File: src/rtl/tnn_feature_sequencer.sv
// Serial-to-parallel front end for the combinational TNN classifiers: builds a 7-feature frame,
// holds it on feat_a..feat_g, then samples cls_in. Define TNN_SEQ_STATS_EN for result counters.
module tnn_feature_sequencer #(
  parameter int NUM_FEAT      = 7,
  parameter int FEAT_W        = 2,
  parameter int SETTLE_CYCLES = 1
) (
  input  logic              clk,
  input  logic              rst_n,
  input  logic              s_valid,
  output logic              s_ready,
  input  logic [FEAT_W-1:0] s_data,
  input  logic              s_last,
  output logic [FEAT_W-1:0] feat_a,
  output logic [FEAT_W-1:0] feat_b,
  output logic [FEAT_W-1:0] feat_c,
  output logic [FEAT_W-1:0] feat_d,
  output logic [FEAT_W-1:0] feat_e,
  output logic [FEAT_W-1:0] feat_f,
  output logic [FEAT_W-1:0] feat_g,
  input  logic              cls_in,
  output logic              m_valid,
  input  logic              m_ready,
  output logic              m_class,
  output logic              m_err
`ifdef TNN_SEQ_STATS_EN
  ,
  output logic [15:0]       stat_frames,
  output logic [15:0]       stat_pos,
  output logic [15:0]       stat_err
`endif
);

  localparam int                CNT_W       = $clog2(NUM_FEAT);
  localparam logic [CNT_W-1:0]  LAST_IDX    = CNT_W'(NUM_FEAT - 1);
  localparam logic [3:0]        SETTLE_INIT = 4'(SETTLE_CYCLES - 1);

  typedef enum logic [1:0] {COLLECT, DRAIN, EVAL, HOLD} state_t;

  state_t             state, state_next;
  logic [CNT_W-1:0]   count;
  logic [3:0]         settle_cnt;
  logic               err;
  logic               beat;
  logic               enter_eval;
  logic [FEAT_W-1:0]  feat [NUM_FEAT];

  assign feat_a = feat[0];
  assign feat_b = feat[1];
  assign feat_c = feat[2];
  assign feat_d = feat[3];
  assign feat_e = feat[4];
  assign feat_f = feat[5];
  assign feat_g = feat[6];

  always_comb begin
    beat       = s_valid & s_ready;
    state_next = state;
    case (state)
      COLLECT: begin
        if (beat) begin
          if (count == LAST_IDX && !s_last) state_next = DRAIN;
          else if (s_last || count == LAST_IDX) state_next = EVAL;
        end
      end
      DRAIN:   if (beat && s_last) state_next = EVAL;
      EVAL:    if (settle_cnt == '0) state_next = HOLD;
      HOLD:    if (m_ready) state_next = COLLECT;
      default: state_next = COLLECT;
    endcase
    enter_eval = (state_next == EVAL) && (state != EVAL);
  end

  always_ff @(posedge clk) begin
    if (!rst_n) begin
      state      <= COLLECT;
      count      <= '0;
      settle_cnt <= '0;
      err        <= 1'b0;
      s_ready    <= 1'b1;
      m_valid    <= 1'b0;
      m_class    <= 1'b0;
      m_err      <= 1'b0;
      for (int i = 0; i < NUM_FEAT; i++) feat[i] <= '0;
    end else begin
      state   <= state_next;
      // s_ready follows the next state so it never depends on s_valid combinationally
      s_ready <= (state_next == COLLECT) || (state_next == DRAIN);
      if (enter_eval) settle_cnt <= SETTLE_INIT;
      else if (state == EVAL && settle_cnt != '0) settle_cnt <= settle_cnt - 1'b1;
      case (state)
        COLLECT: begin
          if (beat) begin
            // an early s_last zero-fills the unused upper slots
            for (int i = 0; i < NUM_FEAT; i++)
              if (s_last && i > int'(count)) feat[i] <= '0;
            feat[count] <= s_data;
            count       <= count + 1'b1;
            if (s_last || count == LAST_IDX) err <= ~(s_last & (count == LAST_IDX));
          end
        end
        EVAL: begin
          if (settle_cnt == '0) begin
            m_class <= cls_in;
            m_err   <= err;
            m_valid <= 1'b1;
          end
        end
        HOLD: begin
          if (m_ready) begin
            m_valid <= 1'b0;
            count   <= '0;
          end
        end
        default: ;
      endcase
    end
  end

`ifdef TNN_SEQ_STATS_EN
  function automatic logic [15:0] sat_inc(input logic [15:0] v);
    return (v == 16'hFFFF) ? v : v + 16'd1;
  endfunction

  always_ff @(posedge clk) begin
    if (!rst_n) begin
      stat_frames <= '0;
      stat_pos    <= '0;
      stat_err    <= '0;
    end else if (m_valid && m_ready) begin
      stat_frames <= sat_inc(stat_frames);
      if (m_class) stat_pos <= sat_inc(stat_pos);
      if (m_err)   stat_err <= sat_inc(stat_err);
    end
  end
`endif

endmodule

File: config.mk
export PLATFORM = asap7
export DESIGN_NAME = tnn_feature_sequencer
export DESIGN_NICKNAME = d
export VERILOG_FILES = /design/src/rtl/tnn_feature_sequencer.sv
export SDC_FILE = /design/constraint.sdc
export NUM_CORES = 1
export LEC_CHECK = 0
export BUFFER_PORTS_ARGS = -buffer_cell BUFx4_ASAP7_75t_R
export CORE_MARGIN = 2.5
export CORE_UTILIZATION = 46
export CORNER = BC
export DETAILED_ROUTE_END_ITERATION = 10
export GPL_TIMING_DRIVEN = 0
export HOLD_SLACK_MARGIN = 6.0
export PLACE_DENSITY = 0.8
export SLEW_MARGIN = 20
export SYNTH_ARGS = -nofsm -noshare
export SYNTH_HDL_FRONTEND = slang
export SYNTH_SLANG_ARGS = --single-unit
File: constraint.sdc
# times in ps, capacitances in fF
create_clock -name clk -period 380 [get_ports clk]
set_input_delay 19 -clock clk [delete_from_list [all_inputs] [get_ports clk]]
set_output_delay 19 -clock clk [all_outputs]
set_load 10 [all_outputs]
File: asap7_excerpts/config.mk
# Some lines of asap7/config.mk
# The design's config.mk overrides what is set with ?=.
export DONT_USE_CELLS          = *x1p*_ASAP7* *xp*_ASAP7*
export DONT_USE_CELLS          += SDF* ICG*
export PLACE_DENSITY ?= 0.60
export MIN_ROUTING_LAYER       ?= M2
export MIN_CLK_ROUTING_LAYER   ?= M4
export MAX_ROUTING_LAYER       ?= M7
File: asap7_excerpts/tech.lef
# Some lines of asap7/lef/asap7_tech_1x_201209.lef
LAYER M2
  TYPE ROUTING ;
  DIRECTION HORIZONTAL ;
  WIDTH 0.018 ;
  PITCH 0.045 0.036 ;
END M2
LAYER M3
  TYPE ROUTING ;
  DIRECTION VERTICAL ;
  PITCH 0.036 ;
  WIDTH 0.018 ;
END M3
LAYER M4
  TYPE ROUTING ;
  DIRECTION HORIZONTAL ;
  PITCH 0.048 ;
  WIDTH 0.024 ;
END M4
LAYER M5
  TYPE ROUTING ;
  DIRECTION VERTICAL ;
  PITCH 0.048 ;
  WIDTH 0.024 ;
END M5
LAYER M6
  TYPE ROUTING ;
  DIRECTION HORIZONTAL ;
  PITCH 0.064 ;
  WIDTH 0.032 ;
END M6
LAYER M7
  TYPE ROUTING ;
  DIRECTION VERTICAL ;
  PITCH 0.064 ;
  WIDTH 0.032 ;
  TYPE ROUTING ;
  DIRECTION VERTICAL ;
END M7
# Some lines of asap7/lef/asap7sc7p5t_28_R_1x_220121a.lef
SITE asap7sc7p5t
  CLASS CORE ;
  SIZE 0.054 BY 0.270 ;
END asap7sc7p5t
File: asap7_excerpts/setRC.tcl
# Some lines of asap7/setRC.tcl
# kohm/um and fF/um, for estimates until the routed wires are extracted.
set_layer_rc -layer M2 -resistance 4.62311E-02 -capacitance 1.84542E-01
set_layer_rc -layer M3 -resistance 3.63251E-02 -capacitance 1.53955E-01
set_layer_rc -layer M4 -resistance 2.03083E-02 -capacitance 1.89434E-01
set_layer_rc -layer M5 -resistance 1.93005E-02 -capacitance 1.71593E-01
set_layer_rc -layer M6 -resistance 1.18619E-02 -capacitance 1.76146E-01
set_layer_rc -layer M7 -resistance 1.25311E-02 -capacitance 1.47030E-01
set_wire_rc -signal -resistance 3.23151E-02 -capacitance 1.73323E-01
set_wire_rc -clock -resistance 5.13971E-02 -capacitance 1.44549E-01
File: asap7_excerpts/cells.lib
/* Excerpt of the cell library that the flow read, with its values unchanged. It holds, for a
   selection of cell families, the type with the most instances after synthesis of the first run. It
   also covers part of the worst setup path after synthesis of the first run. Delay tables are given
   for some arcs of that path. Where several tables fit an arc's edges, the slowest sets its delay;
   tables that set no delay on this path are left out. Further tables are examples, with their first
   few index points only. Units and nominal conditions, the same in each file, are given once.
   Everything else is left out. */
/* asap7/lib/NLDM/asap7sc7p5t_AO_RVT_FF_nldm_211120.lib.gz */
library (asap7sc7p5t_AO_RVT_FF_nldm_211120) {
  delay_model : table_lookup;
  capacitive_load_unit (1,ff);
  leakage_power_unit : "1pW";
  time_unit : "1ps";
  voltage_unit : "1V";
  nom_temperature : 0;
  nom_voltage : 0.77;
  operating_conditions (PVT_0P77V_0C) {
    process : 1;
    temperature : 0;
    voltage : 0.77;
  }
  lu_table_template (delay_template_7x7_x1) {
    variable_1 : input_net_transition;
    variable_2 : total_output_net_capacitance;
  }
  cell (AO22x2_ASAP7_75t_R) {
    area : 0.1458;
    pin (Y) {
      direction : output;
      function : "(A1 * A2) + (B1 * B2)";
      timing () {
        related_pin : "A2";
        timing_sense : positive_unate;
        timing_type : combinational;
        when : "(A1 * !B1 * !B2)";
        cell_rise (delay_template_7x7_x1) {
          index_1 ("5, 10, 20, 40, 80, 160, 320");
          index_2 ("1.44, 2.88, 5.76, 11.52, 23.04, 46.08, 92.16");
          values ( \
            "16.8423, 19.4029, 23.7913, 31.7595, 47.1249, 77.5779, 138.354", \
            "18.3002, 20.8601, 25.2504, 33.2265, 48.5879, 79.0506, 139.833", \
            "21.1913, 23.7005, 28.0964, 36.0626, 51.4259, 81.886, 142.667", \
            "25.5894, 28.1751, 32.6089, 40.636, 56.0098, 86.4955, 147.277", \
            "31.5055, 34.1831, 38.611, 46.6224, 62.1762, 92.6759, 153.476", \
            "39.2209, 42.058, 46.615, 54.6124, 69.9468, 100.526, 161.657", \
            "48.9349, 52.1486, 57.0374, 65.2579, 80.7171, 111.021, 171.895" \
          );
        }
      }
    }
    pin (A1) {
      direction : input;
      capacitance : 0.572704;
    }
    pin (A2) {
      direction : input;
      capacitance : 0.622443;
    }
    pin (B1) {
      direction : input;
      capacitance : 0.609381;
    }
    pin (B2) {
      direction : input;
      capacitance : 0.648766;
    }
  }
}
/* asap7/lib/NLDM/asap7sc7p5t_INVBUF_RVT_FF_nldm_220122.lib.gz */
library (asap7sc7p5t_INVBUF_RVT_FF_nldm_211120) {
  lu_table_template (delay_template_7x7_x1) {
    variable_1 : input_net_transition;
    variable_2 : total_output_net_capacitance;
  }
  cell (INVx1_ASAP7_75t_R) {
    area : 0.04374;
    leakage_power () {
      value : 32.6162;
    }
    pin (Y) {
      direction : output;
      function : "!A";
    }
    pin (A) {
      direction : input;
      capacitance : 0.683716;
    }
  }
  cell (INVx2_ASAP7_75t_R) {
    area : 0.05832;
    pin (Y) {
      direction : output;
      function : "!A";
      timing () {
        related_pin : "A";
        timing_sense : negative_unate;
        timing_type : combinational;
        cell_rise (delay_template_7x7_x1) {
          index_1 ("5, 10, 20, 40, 80, 160, 320");
          index_2 ("1.44, 2.88, 5.76, 11.52, 23.04, 46.08, 92.16");
          values ( \
            "4.89116, 6.83512, 10.7036, 18.2808, 33.4802, 63.7118, 124.294", \
            "6.27745, 8.52927, 12.3304, 19.9639, 35.1223, 65.3697, 125.889", \
            "8.25895, 11.2629, 15.8389, 23.4689, 38.5453, 68.7406, 129.233", \
            "10.978, 14.9511, 21.1601, 30.3434, 45.7047, 75.9444, 136.188", \
            "14.7425, 20.1642, 28.4331, 40.8575, 59.4439, 89.9515, 150.031", \
            "20.3441, 27.3995, 38.5863, 55.3843, 80.322, 117.479, 178.268", \
            "28.7247, 38.2065, 52.6754, 75.2637, 109.333, 159.068, 234.122" \
          );
        }
      }
    }
    pin (A) {
      direction : input;
      capacitance : 1.32045;
    }
  }
}
/* asap7/lib/NLDM/asap7sc7p5t_OA_RVT_FF_nldm_211120.lib.gz */
library (asap7sc7p5t_OA_RVT_FF_nldm_211120) {
  cell (OA21x2_ASAP7_75t_R) {
    area : 0.10206;
    leakage_power () {
      value : 118.393;
    }
    pin (Y) {
      direction : output;
      function : "(A1 * B) + (A2 * B)";
    }
    pin (A1) {
      direction : input;
      capacitance : 0.618357;
    }
    pin (A2) {
      direction : input;
      capacitance : 0.64849;
    }
    pin (B) {
      direction : input;
      capacitance : 0.636321;
    }
  }
}
/* asap7/lib/NLDM/asap7sc7p5t_SIMPLE_RVT_FF_nldm_211120.lib.gz */
library (asap7sc7p5t_SIMPLE_RVT_FF_nldm_250407) {
  lu_table_template (delay_template_7x7) {
    variable_1 : input_net_transition;
    variable_2 : total_output_net_capacitance;
  }
  cell (AND3x4_ASAP7_75t_R) {
    area : 0.20412;
    pin (Y) {
      direction : output;
      function : "(A * B * C)";
      timing () {
        related_pin : "A";
        timing_sense : positive_unate;
        timing_type : combinational;
        cell_rise (delay_template_7x7) {
          index_1 ("5, 10, 20, 40, 80, 160, 320");
          index_2 ("2.88, 5.76, 11.52, 23.04, 46.08, 92.16, 184.32");
          values ( \
            "18.9065, 21.8589, 26.7602, 35.2438, 51.022, 81.8469, 143.226", \
            "20.2761, 23.2272, 28.1232, 36.6286, 52.4009, 83.2264, 144.614", \
            "23.0439, 25.983, 30.875, 39.3872, 55.1489, 85.9878, 147.382", \
            "27.0469, 30.0486, 35.0354, 43.6257, 59.4496, 90.2927, 151.679", \
            "32.3535, 35.3465, 40.248, 48.8998, 64.9084, 95.8745, 157.243", \
            "38.8593, 41.9975, 46.9756, 55.6228, 71.5328, 102.585, 164.145", \
            "46.1442, 49.6408, 55.0123, 63.7423, 79.6417, 110.528, 172.115" \
          );
        }
      }
    }
    pin (A) {
      direction : input;
      capacitance : 1.08526;
    }
    pin (B) {
      direction : input;
      capacitance : 1.04071;
    }
    pin (C) {
      direction : input;
      capacitance : 1.07619;
    }
  }
}
/* asap7/lib/NLDM/asap7sc7p5t_SEQ_RVT_FF_nldm_220123.lib */
library (asap7sc7p5t_SEQ_RVT_FF_nldm_220123) {
  power_lut_template (passive_power_template_7x1) {
    variable_1 : input_transition_time;
  }
  cell (DFFHQNx1_ASAP7_75t_R) {
    area : 0.2916;
    leakage_power () {
      value : 150.698;
    }
    pin (QN) {
      direction : output;
      function : "IQN";
    }
    pin (CLK) {
      direction : input;
      capacitance : 0.52201;
      internal_power () {
        when : "(!D * !QN)";
        fall_power (passive_power_template_7x1) {
          index_1 ("5, 10");
          values ( \
            "0.729938, 0.724046" \
          );
        }
      }
    }
    pin (D) {
      direction : input;
      capacitance : 0.62135;
    }
    ff (IQN,IQNN) {
      clocked_on : "CLK";
      next_state : "!D";
    }
  }
}
; ---- Word-level counts from Yosys, hierarchy flattened
; Memories as Yosys holds them, arrays and structs flattened.
; Index checks and enable logic that the tools add are counted.
; Widths: inputs -> output; s select.
[totals]
ramBits = 14
n_memories = 1
ff_bits = 14
input_bits = 8
out_inout_bits = 18
[classes]
addsub = 2
muxes = 57
order_cmp = 6
n_reduce_logical = 25
eq_ne = 10
bitwise_logic = 10
[memory_table]
columns = memory, depth, width, rd, rd_ports_with_merged_regs, wr, line_no
row1 = feat, 7, 2, 7, 0, 7, 46  ; logic [FEAT_W-1:0] feat [NUM_FEAT];
[op_table]
columns = cell, n
row1 = $mux 1, 38
row2 = $mux 2, 13
row3 = $logic_and 1x1->1, 10
row4 = $gt 3x3->1 const A, 3
row5 = $mux 3, 3
row6 = $reduce_and 3->1, 3
row7 = $pmux 2 s4, 1
row8 = $eq 2x2->1 const B, 3
row9 = $gt 2x3->1 const A, 2
row10 = $ne 2x2->1 const B, 3
row11 = $or 1x1->1, 6
row12 = $pmux 3 s2, 1
row13 = $eq 2x1->1 const B, 2
row14 = $logic_not 2->1, 2
row15 = $logic_not 4->1, 1
row16 = $reduce_bool 2->1, 2
row17 = $reduce_bool 4->1, 1
row18 = $reduce_or 2->1, 2
row19 = $sub 4x1->4 const B, 1
row20 = $add 3x1->3 const B, 1
row21 = $eq 3x3->1 const B, 1
row22 = $gt 1x3->1 const A, 1
row23 = $and 1x1->1, 2
row24 = $logic_or 1x1->1, 2
row25 = 5 further kinds, 6

; ---- Logic depth before layout (Yosys ltp)
; Gate-level depths: netlist of the first run.
[logic_depth]
depth_word = 9
ltp_mapped = 6
depth_no_buf = 4

; ---- Least setup slack after synthesis of the first run
; Ideal clock, no wire load.
[synth_timing]
kind = reg-to-reg
startpoint = register s_ready
endpoint = memory feat[2][1]
slack_ps = 211.0
path_stages_with_launch = 5
required_ps = 364.9
t_arrival_ps = 153.9
path_buffers = 0
setup_time_ps = 15.1
period_less_slack_ps = 169.0
cell_sequence = DFFHQNx1 > INVx2 > AND3x4 > AND5x1 > AO22x2
[synth_lines]
columns = element, line_no
row1 = start: declaration, 11  ; output logic s_ready,
row2 = start signal: assignment, 88  ; s_ready <= (state_next == COLLECT) || (state_next == DRAIN);
row3 = end: declaration, 46

; ---- Final worst setup path of the first run
[layout_timing]
startpoint = register settle_cnt[2]
endpoint = register m_class
[layout_via]
elab_chain_cells = 2
[layout_lines]
columns = element, line_no
row1 = start: declaration, 42  ; logic [3:0] settle_cnt;
row2 = start signal: assignment, 90  ; else if (state == EVAL && settle_cnt != '0) settle_cnt <= settle_cnt - 1'b1;
row3 = $logic_not 4->1, 103  ; if (settle_cnt == '0) begin
row4 = $reduce_and 2->1 (no source line), --
row5 = end signal: assignment, 104  ; m_class <= cls_in;
row6 = end: declaration, 24  ; output logic m_class,
; No other way between the ends.
; A chain may end at the register's enable or synchronous reset.

; ---- Use of the excerpt's cells after synthesis of the first run
[synth_cells_by_type]
columns = lib_cell, n, area_um2
row1 = INVx1, 30, 1.312
row2 = DFFHQNx1, 28, 8.165
row3 = OA21x2, 14, 1.429
row4 = AO22x2, 4, 0.583
row5 = AND3x4, 1, 0.204
row6 = INVx2, 1, 0.058
row7 = other types (24), 84, 8.952
row8 = total, 162, 20.704

; ---- Worst setup path after synthesis of the first run, arc by arc
; Ideal clock, no wire load.
[synth_path_start]
kind = reg-to-reg
launch_clk_at_ps = 0.0
[synth_arcs]
columns = lib_cell, pins, edge_in_out, input_transition_ps, load_cap_fF, cell_delay_ps
row1 = DFFHQNx1, CLK -> QN, rise -> fall, 0.0, 4.51, 45.0
row2 = INVx2, A -> Y, fall -> rise, 32.4, 13.21, 29.9
row3 = AND3x4, A -> Y, rise -> rise, 44.2, 4.06, 28.8
row4 = AND5x1, E -> Y, rise -> rise, 13.0, 1.22, 31.7
row5 = AO22x2, A2 -> Y, rise -> rise, 15.3, 0.62, 18.4
[synth_capture]
t_arrival_ps = 153.9
required_ps = 364.9
slack_ps = 211.0

==> summary.md, run 1 <==
| Metric | Value |
|---|---|
| Slack of the critical path | around 210 ps |
| Core Util, Final | just under 60% |
| Critical Path Source | settle_cnt[2] |
| GRT Util Overall | under 10% |
| IO Pins | 26 |
| Clock Skews | between 3 and 4 ps |
| Peak per-stage delay on the critical path | ~56 ps |
| Reg2reg end | m_class |
| RSZ-0062 raised after global routing | no |
| Min-delay src | s_last |
| Worst Path Required | 411 ps |
| Core Region | approximately 43 µm² |
| Synth warnings | 1 |
| Num Clock Sinks | 28 |
| Hold Path End | feat[2][1] |
| Vert. Die Dim | between 10 and 15 µm |
| Slew headroom | around 87% |
| Wire length per cell | around 1.7 µm |
| Dpl cells | 234 |
| Post-Route WL | ~420 µm |
| WP buf/inv | 0 |
| Number of CTS-inserted buffers | 3 |
| Post-route total power | approximately 0.22 mW |
| Seq cells post-synth | 28 |
| Final setup viols | 0 |
| Number of global-route vias before repair | between 1000 and 1500 |
| Share of the synthesized area in the top cell type | between 30% and 40% |
| Worst path arrival time | approximately 200 ps |
| Clk pwr share | between 10% and 20% |
| Tmin final | ~170 ps |
| Leading area contributor after synthesis | DFFHQNx1 |
| Setup Crit Path Kind | register to register |
| Final std cells w/o fill | between 200 and 250 |
| Maximum buffer depth of the clock tree | 2 |
| Diode count | 0 |
| Port Buffers | 24 |
| Starting density of the core | around half |
| Final Hold Fails | 0 |
| Cells after Synth | ~160 |
| Peak VDD IR | between 0.0015 and 0.002 V |
| Worst-skew pair later-pin latency | between 30 and 40 ps |
| CP Max Fanout | 6 |
| Pint | 0.153 mW |
| Worst slew pin tran | between 40 and 50 ps |
| Routability cong. | 0.495 |
| Worst r2r src | settle_cnt[2] |
| Share of layout cells above drive strength 1 | 38.7% |
| Outcome | complete, no violations |
| DIE WIDTH | ~12 µm |
| Setup_tns | 0 ps |
| Sequential-to-total area share from yosys stat | between 30% and 40% |
| H-Tree Depth | 1 |
| DPL Wire Length | 338 µm |
| PD cells | between 8000 and 9000 nW/µm² |
| Syn avg cell area | roughly 0.13 µm² |
| CTS tree | built |
| Floorplan row count | 24 |
| CTS clk-pin slew, worst paths | around 33 ps |
| Leakage | approximately 16 nW |
| Nets@finish | 201 |
| Routed Antenna Nets | 0 |
| Gr ovfl total | 0 |
| Syn-to-layout area delta | 20.3% |
| First-pass GRT wire length | 682 µm |
| Fmax | approximately 6000 MHz |
| Reg-to-reg setup timing slack | roughly 210 ps |
| DRC | 0 |
| Via-to-Cell Ratio | around 6.4 |
| Worst reg2reg path depth | 4 |
| Final Max Tran Viols | 0 |
| Syn_nets | 170 |
| Post-Syn Area | about 21 µm² |
| Register share of total power | between 50% and 60% |
| CP delay by family, top | simple AND/OR/NAND/NOR gates |
| CTS Root Cell | BUFx2 |
| Switching share of power | 30.5% |
| Crit end category | register |
| Count of different cell masters after synthesis | 30 |
| Combinational share of power | 26.2% |
| Post-place setup slack | approximately 210 ps |
| Largest net degree at the start of global routing | 15 |
| HP Class | input pin to register |
| Net Sw Power | ~0.067 mW |
| Via Count | about 1500 |
| Cell Chain, Critical Path | AND3x1 -> AND4x1 -> AND2x2 -> OA21x2 |
| Fin crit share | 43.7% |
| Hold depth | 3 |
| Max_cap viols | 0 |
| # Post-CTS Setup Buffers | 0 |
| Initial DRT Pass Iterations | 2 |
| Startpoint types | register |
| Initial DRC count | 22 |
| Synth top area cells | DFFHQNx1, OA21x2, INVx1 |
| Die ar. | approximately 140 µm² |
| Slowest CP cell | DFFHQNx1 |
## worst register-to-register path, stage delays in order, from the launching register on
cell and delay (ps):
DFFHQNx1 56, AND3x1 28, AND4x1 38, AND2x2 21
OA21x2 15
## cell usage in the layout (no fill, tap or decap)
master	netlist	routed
AO32x2	2	2
OR4x1	1	1
AND2x2	3	3
AND3x2	1	1
AO21x1	11	11
BUFx4f	1	1
OR3x1	7	7
AOI21x1	4	4
BUFx6f	4	4
BUFx4	0	24
AND5x1	2	2
BUFx2	4	9
DFFHQNx1	28	28
AO22x1	2	2
INVx2	1	1
OR5x1	2	2
AO32x1	4	4
AND3x1	9	9
AND5x2	2	2
AND4x1	4	4
NAND2x1	7	7
AO22x2	4	4
OA211x2	4	4
NAND2x2	1	1
NOR2x1	3	3
OR4x2	2	2
OA21x2	14	14
INVx1	30	30
AND2x4	1	1
AND3x4	1	1
OAI21x1	3	3
## what timing repair did
action                    4_1_cts  5_1_grt
gates resized for setup         0        0
hold buffers                    2        0
hold endpoints to repair       12        0
## power by group through the flow
| stage | clock network [mW] | logic (mW) | registers (mW) |
|---|---|---|---|
| after global routing | 0.0457 | 0.0599 | 0.119 |
| after global placement | 0 | 0.0565 | 0.124 |
| after detailed placement | 0 | 0.0573 | 0.124 |
| after CTS | 0.0436 | 0.0579 | 0.119 |
| final | 0.0430 | 0.0577 | 0.119 |
| after floorplan | 0 | 0.0458 | 0.123 |
## cells by family after synthesis
kind of cell / Yosys count / share of synthesized area, %
buffers and inverters: 40 / 11.4
AOI/OAI and AO/OA: 48 / 25.4
and+or+nand+nor: 46 / 23.8
DFF: 28 / 39.4
## metrics by stage
stage	hold slack, ps	cell area, µm²
2_1_floorplan	21.5	20.7
3_3_place_gp	43.5	24.6
3_5_place_dp	43.8	24.6
4_1_cts	6.58	24.9
5_1_grt	6.65	24.9
6_report	6.88	24.9
## cell usage after synthesis (all sizes together)
cell / count
OA211: 4
AND5: 4
AND2: 4
AO21: 11
OAI21: 3
NAND2: 8
AND4: 4
AO22: 6
OR3: 7
NOR2: 3
AOI21: 4
BUF: 9
OR5: 2
AO32: 6
OR4: 3
OA21: 14
AND3: 11
INV: 31
DFFHQN: 28
## registers in the layout (all words and copies together), names as in the netlist
signal      cells
state           2
settle_cnt      4
count           3
err             1
s_ready         1
m_class         1
feat           14
m_valid         1
m_err           1
## worst max-delay path by stage
stage	end	cells after the start
finish	m_class	4
global route	m_class	4
CTS	m_class	4
detailed placement	m_class	4
global placement	m_class	4
floorplan	feat[2][1]	4
## per-layer routing
| metal | wire (µm) | GRT usage, % | up-vias | share of wire (%) |
|---|---|---|---|---|
| M4 | 44 | 1.75 | 11 | 11 |
| M2 | 160 | 7.60 | 816 | 39 |
| M6 | 0 | 0 | 0 | 0 |
| M1 | - | - | 624 | - |
| M5 | 9 | 0.956 | 0 | 2.2 |
| M3 | 200 | 7.61 | 76 | 48 |
| M7 | 0 | 0 | - | 0 |
## final cells by class
type	count	area, µm²
tap	48	1.40
clock buffer	3	0.219
timing repair buffer	26	2.60
multi-input combinational	94	10.2
sequential	28	8.16
buffer	9	0.991
fill	244	18.1
inverter	31	1.37
Note: power is estimated with default switching activity, not from simulation.
==> inputs of run 2 (changes only) <==
--- a/config.mk
+++ b/config.mk
@@ -5,6 +5,7 @@
 export SDC_FILE = /design/constraint.sdc
 export NUM_CORES = 1
 export LEC_CHECK = 0
+export ABC_AREA = 1
 export BUFFER_PORTS_ARGS = -buffer_cell BUFx4_ASAP7_75t_R
 export CORE_MARGIN = 2.5
 export CORE_UTILIZATION = 46
@@ -12,7 +13,7 @@
 export DETAILED_ROUTE_END_ITERATION = 10
 export GPL_TIMING_DRIVEN = 0
 export HOLD_SLACK_MARGIN = 6.0
-export PLACE_DENSITY = 0.8
+export PLACE_DENSITY = 0.83
 export SLEW_MARGIN = 20
 export SYNTH_ARGS = -nofsm -noshare
 export SYNTH_HDL_FRONTEND = slang
==> constraint.sdc (replaced) <==
# times in ps, capacitances in fF
create_clock -name clk -period 146 [get_ports clk]
set_input_delay 7.3 -clock clk [delete_from_list [all_inputs] [get_ports clk]]
set_output_delay 7.3 -clock clk [all_outputs]
set_load 10 [all_outputs]
==> summary.md, run 2 <==
| Metric | Value |
|---|---|
| Fin crit share | 107% (+63 points) |
| DIE WIDTH | 11.9 µm (+1.9%) |
| Vert. Die Dim | 11.9 µm (+1.9%) |
| Min-delay src | rst_n |
| Final setup viols | 23 (+23) |
| Peak VDD IR | 0.00452 V (+150%) |
| Share of layout cells above drive strength 1 | 43.4% (+4.7 points) |
| Largest register by flop count | feat |
| DRC | 0 (unchanged) |
| Reg2reg end | settle_cnt[0] |
| Count of different cell masters after synthesis | 24 (-20%) |
| Via Count | 1625 (+6.4%) |
| Dpl cells | 251 (+7.3%) |
| Syn avg cell area | 0.124 µm² (-3.3%) |
| RSZ-0062 raised after global routing | yes |
| Synth cell count leaders | INVx1, DFFHQNx1, NAND2x1, OAI21x1, NOR2x1 |
| Number of global-route vias before repair | 1610 (+7.8%) |
| CTS clk-pin slew, worst paths | 34 ps (about the same) |
| Largest net degree at the start of global routing | 16 (+1) |
| Setup_tns | -172 ps (-172 ps) |
| Worst r2r src | state[1] |
| Hold slack final | 12.8 ps (+5.90 ps) |
| Hold depth | 4 (+1) |
| Post-Route WL | 447 µm (+7.7%) |
| Worst reg2reg path depth | 8 (+4) |
| Startpoint types | register |
| Clock Skews | 3.44 ps (+0.278 ps) |
| Failing checks | setup timing |
| Wire length per cell | 1.53 µm (-12%) |
| M3 Wirelength | 217 µm (+8.5%) |
| Hold Path End | m_valid |
| Syn-to-layout area delta | 37.8% |
| Diode count | 0 (unchanged) |
| Starting density of the core | 49.8% (+1.7 points) |
| Max_cap viols | 0 (unchanged) |
| DPL Wire Length | 319 µm (-5.4%) |
| Most common cell after layout, fill and taps aside | INVx1 |
| Worst Path Required | 177 ps (-233 ps) |
| Num Clock Sinks | 28 (unchanged) |
| Commonest register cell after synthesis | DFFHQNx1 |
| Synth top area cells | DFFHQNx1, OAI21x1, AOI21x1 |
| Gr ovfl total | 0 (unchanged) |
| Number of CTS-inserted buffers | 3 (unchanged) |
| Syn_nets | 187 (+10%) |
| Top flop regs | feat x14, settle_cnt x4, count x3 |
| Floorplan row count | 24 (unchanged) |
| Slack of the critical path | -10.4 ps (-224 ps) |
| Initial DRT Pass Iterations | 3 (+1) |
| Leakage | 20.9 nW (+29%) |
| Nets@finish | 253 (+26%) |
| Via-to-Cell Ratio | 5.57 (-13%) |
| Peak per-stage delay on the critical path | 52 ps (-4 ps) |
| IO Pins | 26 (unchanged) |
| GRT Util Overall | 4.13% (+0.42 points) |
| Post-Syn Area | 22.1 µm² (+6.8%) |
| Seq cells post-synth | 28 (unchanged) |
| Worst slew pin tran | 44.5 ps (+4.18 ps) |
| Sequential-to-total area share from yosys stat | 36.9% (-2.5 points) |
| CP Max Fanout | 5 (-1) |
| H-Tree Depth | 1 (unchanged) |
| Cells after Synth | 179 (+10%) |
| Routed Antenna Nets | 0 (unchanged) |
| Worst path arrival time | 188 ps (-9 ps) |
| Die ar. | 142 µm² (+3.9%) |
| Share of the synthesized area in the top cell type | 36.9% (-2.5 points) |
| Worst-skew pair later-pin latency | 39 ps (about the same) |
| Final Hold Fails | 0 (unchanged) |
| Final Max Tran Viols | 0 (unchanged) |
| Slew headroom | 86.1% (-1.3 points) |
| Final std cells w/o fill | 292 (+22%) |
| Most frequent cell after synthesis | INVx1 |
| Most frequent cells in the layout | INVx1, DFFHQNx1, BUFx4, BUFx3, BUFx2 |
| Max reg flops | 14 (unchanged) |
| CTS Root Cell | BUFx2 |
| Maximum buffer depth of the clock tree | 2 (unchanged) |
| Initial DRC count | 5 (-77%) |
| Setup Crit Path Kind | register to register |
| CTS tree | built |
| Ys async rst share | 0% (unchanged) |
| Synth warnings | 1 (unchanged) |
| First-pass GRT wire length | 742 µm (+8.8%) |
| Slowest CP cell | DFFHQNx2 |
| HP Class | input pin to register |
| Fmax | 6400 MHz (+6.2%) |
| Leading area contributor after synthesis | DFFHQNx1 |
| Tmin final | 156 ps (-9.66 ps) |
| WL M4 | 45 µm (+2.3%) |
| Routability cong. | 0.474 (-4.2%) |
| Cell Chain, Critical Path | BUFx6f -> INVx5 -> NAND2x2 -> INVx3 -> AOI21x1 -> NAND2x1 -> OAI21x1 -> AOI21x1 |
| WL M2 | 162 µm (+1.3%) |
| PD cells | 21400 nW/µm² (+140%) |
| Port Buffers | 24 (unchanged) |
| Reg-to-reg setup timing slack | -10 ps (-224 ps) |
| Core Region | 44.4 µm² (+3.3%) |
| CP most frequent cell | AOI21x1 |
| Outcome | complete, but fails checks |
| Crit end category | register |
==> run 2: cell count changes after synthesis, moves of 6 or more <==
cell and delta:
NAND3x1 +6, NAND2x1 +10, NOR2x1 +11, OAI21x1 +13, AOI21x1 +9, OA21x2 -8, OR3x1 -7
==> run 2: layout make-up <==
class	count	area (µm²)
well taps	48	1.40
fillers	212	14.0
multi-input cells	109	12.2
inverters	36	1.76
plain buffers	6	0.627
repair buffers	61	5.96
flip-flops and latches	28	8.18
clock buffers	4	0.335
==> run 2: worst max-delay path by stage <==
stage | to | startpoint
2_1_floorplan | feat[1][0] | state[1]
3_5_place_dp | feat[1][0] | state[1]
3_3_place_gp | feat[1][0] | state[1]
5_1_grt | settle_cnt[0] | state[1]
6_report | settle_cnt[0] | state[1]
4_1_cts | settle_cnt[2] | state[1]
==> run 2: timing repair <==
action | 4_1_cts | 5_1_grt
resized for setup | 12 | 3
pin swaps | 20 | 14
hold endpoints to repair | 23 | 0
endpoints found under the setup margin | 23 | 25
setup buffers | 20 | 3
hold buffers | 14 | 0
==> run 2: critical path: cells and delay by family, from the launching register on <==
| kind | cells | cell delay (ps) |
|---|---|---|
| compound gates | 3 | 41 |
| buf+inv | 3 | 33 |
| flops | 1 | 52 |
| simple gates | 2 | 20 |
==> run 2: through the flow <==
stage	setup WS, ps	cell area (µm²)	utilization (%)	total power, mW
after global placement	-22.0	26.2	58.9	0.483
after floorplan	-14.9	22.3	-	0.454
after detailed placement	-23.0	26.2	58.9	0.484
after CTS	-9.12	30.1	67.7	0.647
final	-10.4	30.5	68.6	0.653
after global routing	-17.7	30.5	68.6	0.670
==> run 2: kinds of logic after synthesis <==
group | count (synthesis) | share of synthesized area (%)
compound gates | 47 | 24.0
buf+inv | 42 | 10.3
flops | 28 | 36.9
simple gates | 62 | 28.7
==> run 2: metal layers <==
layer / global-route usage [%] / vias up / part of all wire (%)
M5: 2.22 / 0 / 4.7
M2: 8.57 / 839 / 36
M1: - / 700 / -
M6: 0 / 0 / 0
M3: 7.78 / 69 / 49
M4: 1.60 / 17 / 10
M7: 0 / - / 0
==> run 2: power breakdown <==
group          internal, mW  switching (mW)
registers             0.305         0.00559
clock network        0.0447          0.0875
logic                0.0885           0.122
total                 0.438           0.215
==> inputs of run 3 (changes only) <==
--- a/config.mk
+++ b/config.mk
@@ -14,6 +14,7 @@
 export GPL_TIMING_DRIVEN = 0
 export HOLD_SLACK_MARGIN = 6.0
 export PLACE_DENSITY = 0.83
+export REMOVE_ABC_BUFFERS = 1
 export SLEW_MARGIN = 20
 export SYNTH_ARGS = -nofsm -noshare
 export SYNTH_HDL_FRONTEND = slang
==> summary.md, run 3 (same netlist as run 2, synthesis figures left out) <==
| Metric | Value |
|---|---|
| Number of CTS-inserted buffers | 3 (unchanged) |
| Worst-skew pair later-pin latency | 39 ps (about the same) |
| Failing checks | setup timing |
| Routed Antenna Nets | 0 (unchanged) |
| Core Util, Final | 66.0% (-2.5 points) |
| CTS clk-pin slew, worst paths | 34 ps (about the same) |
| DIE WIDTH | 11.9 µm (unchanged) |
| H-Tree Depth | 1 (unchanged) |
| Floorplan row count | 24 (unchanged) |
| IO Pins | 26 (unchanged) |
| Crit end category | register |
| CTS Root Cell | BUFx2 |
| GRT Util Overall | 3.89% (-0.25 points) |
| Port Buffers | 25 (+4.2%) |
| Final setup viols | 21 (-8.7%) |
| Most common cell after layout, fill and taps aside | INVx1 |
| Most frequent cells in the layout | INVx1, BUFx4, DFFHQNx1, OAI21x1, BUFx3 |
| Routability cong. | 0.486 (+2.5%) |
| Initial DRC count | 34 (+29) |
| Max reg flops | 14 (unchanged) |
| Worst path arrival time | 187 ps (about the same) |
| Final Max Tran Viols | 0 (unchanged) |
| Initial DRT Pass Iterations | 2 (-1) |
| Nets@finish | 243 (-4.0%) |
| CTS tree | built |
| First-pass GRT wire length | 717 µm (-3.4%) |
| Slack of the critical path | -12.5 ps (-2.12 ps) |
| Starting density of the core | 49.8% (unchanged) |
| Tmin final | 158 ps (+2.12 ps) |
| Wire length per cell | 1.56 µm (+2.2%) |
| Fin crit share | 109% (+1.5 points) |
| HP Class | input pin to register |
| Diode count | 0 (unchanged) |
| Post-Route WL | 441 µm (-1.3%) |
| Syn-to-layout area delta | 32.7% |
| Worst slew pin tran | 62.2 ps (+17.7 ps) |
| Share of layout cells above drive strength 1 | 42.7% (-0.71 points) |
| Vert. Die Dim | 11.9 µm (unchanged) |
| Setup Crit Path Kind | register to register |
| Clock Skews | 3.64 ps (+0.208 ps) |
| Via-to-Cell Ratio | 5.86 (+5.3%) |
| PD cells | 22000 nW/µm² (+2.9%) |
| Leakage | 19.3 nW (-7.7%) |
| Outcome | complete, but fails checks |
| Gr ovfl total | 0 (unchanged) |
| CP Max Fanout | 6 (+1) |
| Core Region | 44.4 µm² (unchanged) |
| Max_cap viols | 0 (unchanged) |
| Number of global-route vias before repair | 1565 (-2.8%) |
| Setup_tns | -166 ps (+6.26 ps) |
| Fmax | 6310 MHz (-1.3%) |
| Num Clock Sinks | 28 (unchanged) |
| Final Hold Fails | 0 (unchanged) |
| Post-route total power | 0.647 mW (-0.94%) |
| Peak VDD IR | 0.00482 V (+6.7%) |
| Via Count | 1652 (+1.7%) |
| Slew headroom | 80.6% (-5.5 points) |
| Worst Path Required | 175 ps (-3 ps) |
| Die ar. | 142 µm² (unchanged) |
| DRC | 0 (unchanged) |
| Largest net degree at the start of global routing | 17 (+1) |
| Top flop regs | feat x14, settle_cnt x4, count x3 |
| Startpoint types | register |
| DPL Wire Length | 302 µm (-5.5%) |
| Largest register by flop count | feat |
| RSZ-0062 raised after global routing | yes |
| Maximum buffer depth of the clock tree | 2 (unchanged) |
[run 3: area by class of cell]
class,count,area [µm²]
Tap cell,48,1.40
Fill cell,208,15.1
Inverter,36,1.71
Sequential cell,28,8.24
Timing Repair Buffer,57,5.41
Multi-Input combinational cell,109,12.3
Clock buffer,4,0.335
[run 3: per-stage QoR]
step | std cells | area, µm² | hold slack, ps | setup slack (ps)
2_1_floorplan | 173 | 21.5 | 7.53 | -32.0
3_3_place_gp | 246 | 25.4 | 31.4 | -44.4
3_5_place_dp | 246 | 25.4 | 31.7 | -45.3
4_1_cts | 278 | 28.7 | 6.35 | -10.1
5_1_grt | 282 | 29.3 | 6.45 | -17.6
6_report | 282 | 29.3 | 7.34 | -12.5
[run 3: layer usage]
metal  vias up  wire length, µm  GRT usage, %
M7           -                0             0
M2         867              162          8.02
M4          18               47          1.32
M6           0                0             0
M3          87              211          7.76
M5           0               20          1.72
M1         680                -             -
[run 3: worst paths after layout]
| kind | start | end | slack (ps) | cells after the start |
|---|---|---|---|---|
| worst max-delay path | state[1] | feat[2][0] | -12 | 6 |
| worst min-delay path | cls_in | m_class | 7 | 5 |
| worst max register to register | state[1] | feat[2][0] | -12 | 6 |
| worst min register to register | feat[1][0] | feat[1][0] | 36 | 1 |
[run 3: what timing repair did]
action,CTS,global route
setup endpoints to repair,26,26
resized for setup,15,6
setup buffers,16,4
hold buffers,12,0
hold endpoints to repair,21,0
pin swaps,14,9
[run 3: critical path, stage by stage (launching register included)]
cell and delay, ps:
DFFHQNx2 55, NAND2x2 19, NOR2x2 21, BUFx3 19, AOI21x1 9, OAI21x1 15
OAI21x1 10
[run 3: where the power goes]
group	internal, mW	leakage (nW)	switching (mW)
logic	0.0820	14.3	0.117
registers	0.306	4.78	0.00852
clock network	0.0448	0.217	0.0883
